[src/rtl/auto_player.sv]
// auto_player: automatic responder for the game's buttons/lights interface (demo/self-test).
// Each lit mismatch bit is cleared by issuing one clean press/release pulse on the matching
// button line. Scanning repeats until the lights read zero or the press budget runs out.
//
// Ports:
//   i_clock         system clock
//   i_reset         synchronous, active-high reset
//   i_go            single-cycle start pulse, honoured only when idle
//   i_abort         return to idle with buttons released (no done/fail pulse)
//   i_lights        mismatch mask from the player; bit i high = button i must toggle
//   o_buttons       press pulses toward the player (at most one bit high)
//   o_busy          high whenever not idle
//   o_done          one-cycle pulse: lights read zero at a scan
//   o_fail          one-cycle pulse: budget exhausted with lights still nonzero
//   o_press_count   presses issued in the current/last run (saturates at 31)
module auto_player #(
  parameter int unsigned HOLD_CYCLES   = 6,
  parameter int unsigned GAP_CYCLES    = 3,
  parameter int unsigned SETTLE_CYCLES = 2,
  parameter int unsigned MAX_PRESSES   = 16
) (
  input  logic       i_clock,
  input  logic       i_reset,
  input  logic       i_go,
  input  logic       i_abort,
  input  logic [7:0] i_lights,
  output logic [7:0] o_buttons,
  output logic       o_busy,
  output logic       o_done,
  output logic       o_fail,
  output logic [4:0] o_press_count
);

  localparam int unsigned MaxPhase =
      (HOLD_CYCLES > GAP_CYCLES) ?
      ((HOLD_CYCLES > SETTLE_CYCLES) ? HOLD_CYCLES : SETTLE_CYCLES) :
      ((GAP_CYCLES > SETTLE_CYCLES) ? GAP_CYCLES : SETTLE_CYCLES);
  // The counter is loaded with (length - 1) and counts down to zero.
  localparam int unsigned PhW = (MaxPhase <= 2) ? 1 : $clog2(MaxPhase);

  localparam logic [PhW-1:0] HoldLoad   = PhW'(HOLD_CYCLES - 1);
  localparam logic [PhW-1:0] GapLoad    = PhW'(GAP_CYCLES - 1);
  localparam logic [PhW-1:0] SettleLoad = PhW'(SETTLE_CYCLES - 1);
  localparam logic [4:0]     MaxPress   = 5'(MAX_PRESSES);

  typedef enum logic [2:0] {
    StIdle,
    StScan,
    StPress,
    StRelease,
    StSettle,
    StFinish
  } state_t;

  state_t         r_state;
  logic [PhW-1:0] r_phase;
  logic [2:0]     w_idx;

  // Lowest set bit wins: scan from the top so bit 0 is assigned last.
  always_comb begin
    w_idx = 3'd0;
    for (int i = 7; i >= 0; i--) begin
      if (i_lights[i]) w_idx = 3'(i);
    end
  end

  always_ff @(posedge i_clock) begin
    if (i_reset) begin
      r_state       <= StIdle;
      r_phase       <= '0;
      o_buttons     <= '0;
      o_busy        <= 1'b0;
      o_done        <= 1'b0;
      o_fail        <= 1'b0;
      o_press_count <= '0;
    end else begin
      o_done <= 1'b0;
      o_fail <= 1'b0;
      if (i_abort && (r_state != StIdle)) begin
        // press_count deliberately keeps its value for inspection after an abort.
        r_state   <= StIdle;
        r_phase   <= '0;
        o_buttons <= '0;
        o_busy    <= 1'b0;
      end else begin
        unique case (r_state)
          StIdle: begin
            o_buttons <= '0;
            if (i_go && !i_abort) begin
              o_press_count <= '0;
              o_busy        <= 1'b1;
              r_state       <= StScan;
            end
          end
          StScan: begin
            if (i_lights == 8'h00) begin
              o_done  <= 1'b1;
              r_state <= StFinish;
            end else if (o_press_count >= MaxPress) begin
              o_fail  <= 1'b1;
              r_state <= StFinish;
            end else begin
              // Button and count are registered here so both show on the first PRESS cycle.
              o_buttons <= 8'b1 << w_idx;
              if (o_press_count != 5'd31) o_press_count <= o_press_count + 5'd1;
              r_phase <= HoldLoad;
              r_state <= StPress;
            end
          end
          StPress: begin
            if (r_phase == '0) begin
              o_buttons <= '0;
              r_phase   <= GapLoad;
              r_state   <= StRelease;
            end else begin
              r_phase <= r_phase - 1'b1;
            end
          end
          StRelease: begin
            if (r_phase == '0) begin
              r_phase <= SettleLoad;
              r_state <= StSettle;
            end else begin
              r_phase <= r_phase - 1'b1;
            end
          end
          StSettle: begin
            if (r_phase == '0) begin
              r_state <= StScan;
            end else begin
              r_phase <= r_phase - 1'b1;
            end
          end
          StFinish: begin
            o_buttons <= '0;
            o_busy    <= 1'b0;
            r_state   <= StIdle;
          end
          default: begin
            o_buttons <= '0;
            o_busy    <= 1'b0;
            r_state   <= StIdle;
          end
        endcase
      end
    end
  end

endmodule

[config.mk]
export PLATFORM = asap7
export DESIGN_NAME = auto_player
export DESIGN_NICKNAME = d
export VERILOG_FILES = /design/src/rtl/auto_player.sv
export SDC_FILE = /design/constraint.sdc
export NUM_CORES = 1
export LEC_CHECK = 0
export ABC_AREA = 1
export BUFFER_PORTS_ARGS = -buffer_cell BUFx2_ASAP7_75t_R
export CAP_MARGIN = 20
export CORE_UTILIZATION = 29
export CORNER = BC
export CTS_CLUSTER_SIZE = 24
export DETAILED_ROUTE_END_ITERATION = 12
export SETUP_SLACK_MARGIN = 5.0
export SYNTH_ARGS = -nofsm -noshare
export SYNTH_HDL_FRONTEND = slang
export SYNTH_SLANG_ARGS = --single-unit
export TNS_END_PERCENT = 1
[constraint.sdc]
# times in ps, capacitances in fF
create_clock -name i_clock -period 399 [get_ports i_clock]
set_clock_uncertainty 10 [all_clocks]
set_input_delay 79.8 -clock i_clock [delete_from_list [all_inputs] [get_ports i_clock]]
set_output_delay 79.8 -clock i_clock [all_outputs]
set_load 3 [all_outputs]
[asap7_excerpts/config.mk]
# From asap7/config.mk (excerpt)
# The design's config.mk overrides what is set with ?=.
export DONT_USE_CELLS          = *x1p*_ASAP7* *xp*_ASAP7*
export DONT_USE_CELLS          += SDF* ICG*
export MIN_ROUTING_LAYER       ?= M2
export MIN_CLK_ROUTING_LAYER   ?= M4
export MAX_ROUTING_LAYER       ?= M7
[asap7_excerpts/tech.lef]
# From asap7/lef/asap7_tech_1x_201209.lef (excerpt)
LAYER M2
  TYPE ROUTING ;
  DIRECTION HORIZONTAL ;
  WIDTH 0.018 ;
  PITCH 0.045 0.036 ;
END M2
LAYER M3
  TYPE ROUTING ;
  DIRECTION VERTICAL ;
  PITCH 0.036 ;
  WIDTH 0.018 ;
END M3
LAYER M4
  TYPE ROUTING ;
  DIRECTION HORIZONTAL ;
  PITCH 0.048 ;
  WIDTH 0.024 ;
END M4
LAYER M5
  TYPE ROUTING ;
  DIRECTION VERTICAL ;
  PITCH 0.048 ;
  WIDTH 0.024 ;
END M5
LAYER M6
  TYPE ROUTING ;
  DIRECTION HORIZONTAL ;
  PITCH 0.064 ;
  WIDTH 0.032 ;
END M6
LAYER M7
  TYPE ROUTING ;
  DIRECTION VERTICAL ;
  PITCH 0.064 ;
  WIDTH 0.032 ;
  TYPE ROUTING ;
  DIRECTION VERTICAL ;
END M7
# From asap7/lef/asap7sc7p5t_28_R_1x_220121a.lef (excerpt)
SITE asap7sc7p5t
  CLASS CORE ;
  SIZE 0.054 BY 0.270 ;
END asap7sc7p5t
[asap7_excerpts/setRC.tcl]
# From asap7/setRC.tcl (excerpt)
# kohm/um and fF/um, for estimates until the routed wires are extracted.
set_layer_rc -layer M2 -resistance 4.62311E-02 -capacitance 1.84542E-01
set_layer_rc -layer M3 -resistance 3.63251E-02 -capacitance 1.53955E-01
set_layer_rc -layer M4 -resistance 2.03083E-02 -capacitance 1.89434E-01
set_layer_rc -layer M5 -resistance 1.93005E-02 -capacitance 1.71593E-01
set_layer_rc -layer M6 -resistance 1.18619E-02 -capacitance 1.76146E-01
set_layer_rc -layer M7 -resistance 1.25311E-02 -capacitance 1.47030E-01
set_wire_rc -signal -resistance 3.23151E-02 -capacitance 1.73323E-01
set_wire_rc -clock -resistance 5.13971E-02 -capacitance 1.44549E-01
[asap7_excerpts/cells.lib]
/* Excerpt of the cell library that the flow read, with its values unchanged. It holds, for a
   selection of cell families, the type with the most instances after synthesis. Some cells of the
   worst setup path after layout are included. Some of that path's arcs have their delay table, with
   only the index points near the path's slews and loads. Units and nominal conditions, the same in
   each file, are given once. Everything else is left out. */
/* asap7/lib/NLDM/asap7sc7p5t_AO_RVT_FF_nldm_211120.lib.gz */
library (asap7sc7p5t_AO_RVT_FF_nldm_211120) {
  delay_model : table_lookup;
  capacitive_load_unit (1,ff);
  leakage_power_unit : "1pW";
  time_unit : "1ps";
  voltage_unit : "1V";
  input_threshold_pct_fall : 50;
  input_threshold_pct_rise : 50;
  nom_temperature : 0;
  nom_voltage : 0.77;
  output_threshold_pct_fall : 50;
  output_threshold_pct_rise : 50;
  slew_lower_threshold_pct_fall : 10;
  slew_lower_threshold_pct_rise : 10;
  slew_upper_threshold_pct_fall : 90;
  slew_upper_threshold_pct_rise : 90;
  operating_conditions (PVT_0P77V_0C) {
    process : 1;
    temperature : 0;
    voltage : 0.77;
  }
  cell (AOI21x1_ASAP7_75t_R) {
    area : 0.11664;
    leakage_power () {
      value : 80.7926;
    }
    pin (Y) {
      direction : output;
      function : "(!A1 * !B) + (!A2 * !B)";
    }
    pin (A1) {
      direction : input;
      capacitance : 1.23979;
    }
    pin (A2) {
      direction : input;
      capacitance : 1.08977;
    }
    pin (B) {
      direction : input;
      capacitance : 1.24162;
    }
  }
}
/* asap7/lib/NLDM/asap7sc7p5t_INVBUF_RVT_FF_nldm_220122.lib.gz */
library (asap7sc7p5t_INVBUF_RVT_FF_nldm_211120) {
  lu_table_template (delay_template_7x7_x1) {
    variable_1 : input_net_transition;
    variable_2 : total_output_net_capacitance;
  }
  cell (INVx1_ASAP7_75t_R) {
    area : 0.04374;
    leakage_power () {
      value : 32.6162;
    }
    pin (Y) {
      direction : output;
      function : "!A";
    }
    pin (A) {
      direction : input;
      capacitance : 0.683716;
    }
  }
  cell (INVx3_ASAP7_75t_R) {
    area : 0.0729;
    pin (Y) {
      direction : output;
      function : "!A";
      timing () {
        related_pin : "A";
        timing_sense : negative_unate;
        timing_type : combinational;
        cell_rise (delay_template_7x7_x1) {
          index_1 ("40, 80");
          index_2 ("5.76, 11.52, 23.04");
          values ( \
            "17.4437, 24.6843, 35.7871", \
            "23.4641, 32.9358, 47.7739" \
          );
        }
      }
    }
    pin (A) {
      direction : input;
      capacitance : 1.95945;
    }
  }
}
/* asap7/lib/NLDM/asap7sc7p5t_SIMPLE_RVT_FF_nldm_211120.lib.gz */
library (asap7sc7p5t_SIMPLE_RVT_FF_nldm_250407) {
  lu_table_template (delay_template_7x7) {
    variable_1 : input_net_transition;
    variable_2 : total_output_net_capacitance;
  }
  cell (NAND2x1_ASAP7_75t_R) {
    area : 0.08748;
    cell_leakage_power : 73.0228;
    leakage_power () {
      value : 73.0228;
    }
    pin (Y) {
      direction : output;
      function : "(!A) + (!B)";
      timing () {
        related_pin : "B";
        timing_sense : negative_unate;
        timing_type : combinational;
        cell_rise (delay_template_7x7) {
          index_1 ("5, 10, 20, 40");
          index_2 ("0.72, 1.44");
          values ( \
            "6.22961, 8.31209", \
            "7.80387, 9.91639", \
            "10.0462, 12.84", \
            "13.3297, 16.99" \
          );
        }
      }
    }
    pin (A) {
      direction : input;
      capacitance : 1.07898;
    }
    pin (B) {
      direction : input;
      capacitance : 1.08055;
    }
  }
  cell (NOR3x2_ASAP7_75t_R) {
    area : 0.2916;
    pin (Y) {
      direction : output;
      function : "(!A * !B * !C)";
      timing () {
        related_pin : "B";
        timing_sense : negative_unate;
        timing_type : combinational;
        cell_fall (delay_template_7x7) {
          index_1 ("10, 20, 40");
          index_2 ("5.76, 11.52, 23.04, 46.08");
          values ( \
            "15.4233, 22.3373, 35.9529, 63.0013", \
            "18.503, 25.4829, 39.1362, 66.2453", \
            "23.7574, 31.7357, 45.5414, 72.7132" \
          );
        }
      }
    }
    pin (A) {
      direction : input;
      capacitance : 2.90047;
    }
    pin (B) {
      direction : input;
      capacitance : 2.83544;
    }
    pin (C) {
      direction : input;
      capacitance : 2.63188;
    }
  }
}
/* asap7/lib/NLDM/asap7sc7p5t_SEQ_RVT_FF_nldm_220123.lib */
library (asap7sc7p5t_SEQ_RVT_FF_nldm_220123) {
  lu_table_template (delay_template_7x7) {
    variable_1 : input_net_transition;
    variable_2 : total_output_net_capacitance;
  }
  cell (DFFHQNx1_ASAP7_75t_R) {
    area : 0.2916;
    pin (QN) {
      direction : output;
      function : "IQN";
      timing () {
        related_pin : "CLK";
        timing_sense : non_unate;
        timing_type : rising_edge;
        cell_fall (delay_template_7x7) {
          index_1 ("20, 40");
          index_2 ("5.76, 11.52");
          values ( \
            "54.6668, 69.46", \
            "58.5865, 73.3693" \
          );
        }
      }
    }
    pin (CLK) {
      direction : input;
      capacitance : 0.52201;
    }
    pin (D) {
      direction : input;
      capacitance : 0.62135;
    }
    ff (IQN,IQNN) {
      clocked_on : "CLK";
      next_state : "!D";
    }
  }
}
The excerpt's cells in the synthesized netlist
{ "synth_cell_usage": {"columns": ["lib_cell", "count", "total_area_um2"], "rows": [
  ["INVx1", 35, 1.531],
  ["NAND2x1", 25, 2.187],
  ["AOI21x1", 24, 2.799],
  ["DFFHQNx1", 22, 6.415],
  ["NOR3x2", 2, 0.583],
  ["INVx3", 1, 0.073],
  ["types not in the excerpt (22)", 88, 9.842],
  ["total", 197, 23.430]
]} }

Worst setup path after layout, arc by arc
Extracted parasitics: loads include the wires, and delays are computed at the effective capacitance, not at the whole load.
{ "layout_path_start": {"path_type": "flip-flop to flip-flop", "launch_clk_at_ps": 36.3} }
{ "layout_path_arcs": {"columns": ["lib_cell", "arc", "edge_in_out", "input_wire_delay_ps", "input_transition_ps", "load_fF", "cell_delay_ps", "t_out_ps"], "rows": [
  ["DFFHQNx1", "CLK to QN", "rise to fall", 0.0, 30.1, 8.43, 63.1, 99.4],
  ["INVx3", "A to Y", "fall to rise", 0.8, 53.4, 6.22, 19.9, 120.2],
  ["NOR3x2", "B to Y", "rise to fall", 0.3, 25.0, 11.78, 26.2, 146.7],
  ["NAND2x2", "A to Y", "fall to rise", 3.2, 49.1, 9.11, 31.8, 181.8],
  ["INVx4", "A to Y", "rise to fall", 0.7, 41.3, 15.48, 20.7, 203.2],
  ["NOR2x2", "B to Y", "fall to rise", 0.5, 30.8, 8.58, 22.9, 226.6],
  ["INVx4", "A to Y", "rise to fall", 0.6, 33.8, 5.18, 10.9, 238.2],
  ["NAND2x1", "B to Y", "fall to rise", 0.4, 14.7, 1.17, 10.3, 248.9],
  ["AOI21x1", "A2 to Y", "rise to fall", 0.1, 14.6, 0.82, 7.8, 256.7]
]} }
{ "layout_capture": {"arrival_ps": 256.8, "t_required_ps": 427.0, "path_slack_ps": 170.2} }

==> results.yml <==
outcome:
  status: "finished clean"
timing:
  grt_setup_unrepaired: "no"
  tns_ps: 0
  slew_violations: 0
  fin_crit_ps: 229
  worstMarginPinSlew_ps: 142
  setup_violations: 0
  hold_viol: 0
  slew_headroom: 0.558
  clock.fmax_ghz: 4.37
  fin_crit_sh: 0.573
worst_setup_path:
  cpMostUsedCell: "INVx4"
  path_max_fanout: 12
  critical_path_class: "reg -> reg"
  worstPathRequired_ps: 427
  worstSetupStartpointType: "register"
  critical-path-max-stage-delay_ps: 63
  crit_chain: "INVx3, NOR3x2, NAND2x2, INVx4, NOR2x2, INVx4, NAND2x1, AOI21x1"
  endpoint_kind: "register"
  critPathSlowestCell: "DFFHQNx1"
  arrival_ps: 257
layout:
  synthToLayoutAreaGrowth_pct: 15.0
  finalNetCount: 235
  drive_above_1_share: 0.293
  n_antenna_cell: 0
  nFillCells: 403
drt:
  vias_per_cell: 5.39
  first_pass_iters: 2
  dr.first_iter.drc_count: 16
  routed_wl_um: 377
  drc: 0
  wire_per_inst_um: 1.32
  vias: 1542
  ant_nets: 0
clocking:
  clock_sinks: 22
  clk_pin_slew_ps: 32
  root_buffer: "BUFx2"
  postCtsSetupRepairBufs: 0
  numCtsBuffers: 3
  insertion_delay_ps: 37
  cts_resized: 0
  h-tree-depth: 1
  ctsHoldBuffers: 0
  tritoncts: "done"
  cts_buffer_depth: 2
job:
  cap_violations: 0
global_route:
  grt_pass1_wl_um: 678
  grt_pass1_vias: 1524
  grt-ovfl-total: 0
  grt_max_degree: 16
  grt_usage: 0.0424
hold_path:
  hp-class: "reg -> reg"
yosys:
  yosysTopAreaCellShare: 0.274
  syn_area_um2: 23.4
  synth.distinct_cells: 28
  synth_seq_area_share: 0.274
  ys_seq_elements: 22
  synthCells: 197
  yosysWarnings: 1
  synth.area.top_cells: "DFFHQNx1, AOI21x1, OAI21x1"
  syn_nets: 209
  syn_avg_cell_area_um2: 0.119
  yosysTopAreaCell: "DFFHQNx1"
power_and_ir_drop:
  vdd_drop_max_mv: 2.97
  power.density_mw_per_mm2: 13700
  power_leakage_nw: 15.3
  power.total_mw: 0.370
die:
  die_h_um: 11.0
  die_w_um: 11.0
  rows: 32
  die-area_um2: 121
  io_pins: 28
  initial_core_util: 0.304
  core-area_um2: 77.0
placed_design:
  gp_congestion: 0.490
  dp_hpwl_um: 314
  port_buffers: 27
## Yosys cell counts, drive strengths merged
cell / instances
NAND2: 28
INV: 41
OA21: 4
AOI22: 1
AND5: 2
OAI21: 21
OR5: 1
NOR2: 16
NOR3: 3
AND3: 3
AND2: 8
XNOR2: 1
AO21: 8
AOI211: 1
DFFHQN: 22
BUF: 6
AOI21: 24
NAND3: 4
AND4: 1
XOR2: 2
## registers in the layout, summed over array words and instances, names as in the netlist
register / count
o_press_count: 5
r_phase: 3
o_done: 1
o_buttons: 8
o_fail: 1
o_busy: 1
r_state: 3
## worst max-delay path, delay by kind of cell, from the launching register on
family | cells | cell delay, ps
AO/OA/AOI/OAI | 1 | 8
buffers and inverters | 3 | 52
AND/OR/NAND/NOR | 4 | 91
flip-flops | 1 | 63
## stage by stage
stage	worst slack, ps	utilization	std cells	area (µm²)	hold slack (ps)
floorplan	182	-	197	23.4	34.2
global placement	147	0.346	282	26.7	33.3
detailed placement	144	0.346	282	26.7	33.8
CTS	171	0.350	286	26.9	35.5
global route	160	0.350	286	26.9	37.7
finish	170	0.350	286	26.9	34.8
## layout make-up
class	count	area [µm²]	area share
Inverter	41	1.95	0.0725
Sequential cell	22	6.42	0.238
Clock buffer	3	0.219	0.00812
Timing Repair Buffer	27	1.97	0.0731
Clock inverter	1	0.0729	0.00271
Tap cell	64	1.87	0.0693
Multi-Input combinational cell	128	14.4	0.536
## cells in the final DEF (no fill, tap or decap), types with 4 or more instances in the layout
master / n
NAND2x1: 25
AOI21x1: 24
OA21x2: 4
NOR2x1: 8
NOR2x2: 8
OAI21x1: 21
AO21x1: 8
BUFx2: 30
NAND3x1: 4
AND2x2: 8
DFFHQNx1: 22
INVx1: 35
## report_power, final
group          total, mW  switching (mW)  internal [mW]  leakage [nW]
Sequential         0.119          0.0175          0.102          3.61
Clock             0.0407          0.0289         0.0118         0.179
Combinational      0.210           0.138         0.0724          11.5
## kinds of logic (layout without fill, tap and decap cells)
logic type / after synthesis / count (layout) / share of synthesized area
DFF: 22 / 22 / 0.274
buffers and inverters: 47 / 72 / 0.110
AOI/OAI and AO/OA: 59 / 59 / 0.285
xor gates and xnor gates: 3 / 3 / 0.0205
and+or+nand+nor: 66 / 66 / 0.311
## final timing paths
path	start	end	slack, ps	cells past startpoint
worst max-delay path	r_state[2]	o_press_count[3]	170	8
worst min register to register	o_buttons[7]	o_buttons[7]	35	3
worst min-delay path	o_buttons[7]	o_buttons[7]	35	3
worst max register to register	r_state[2]	o_press_count[3]	170	8
## metal layers
metal	part of all wire	vias up	wire length, µm	GRT usage
M5	0.032	0	12	0.0130
M2	0.45	804	170	0.102
M1	-	673	-	-
M7	0	-	0	0
M6	0	0	0	0
M3	0.44	53	166	0.0746
M4	0.074	12	28	0.0185
(Power assumes the default switching activity.)
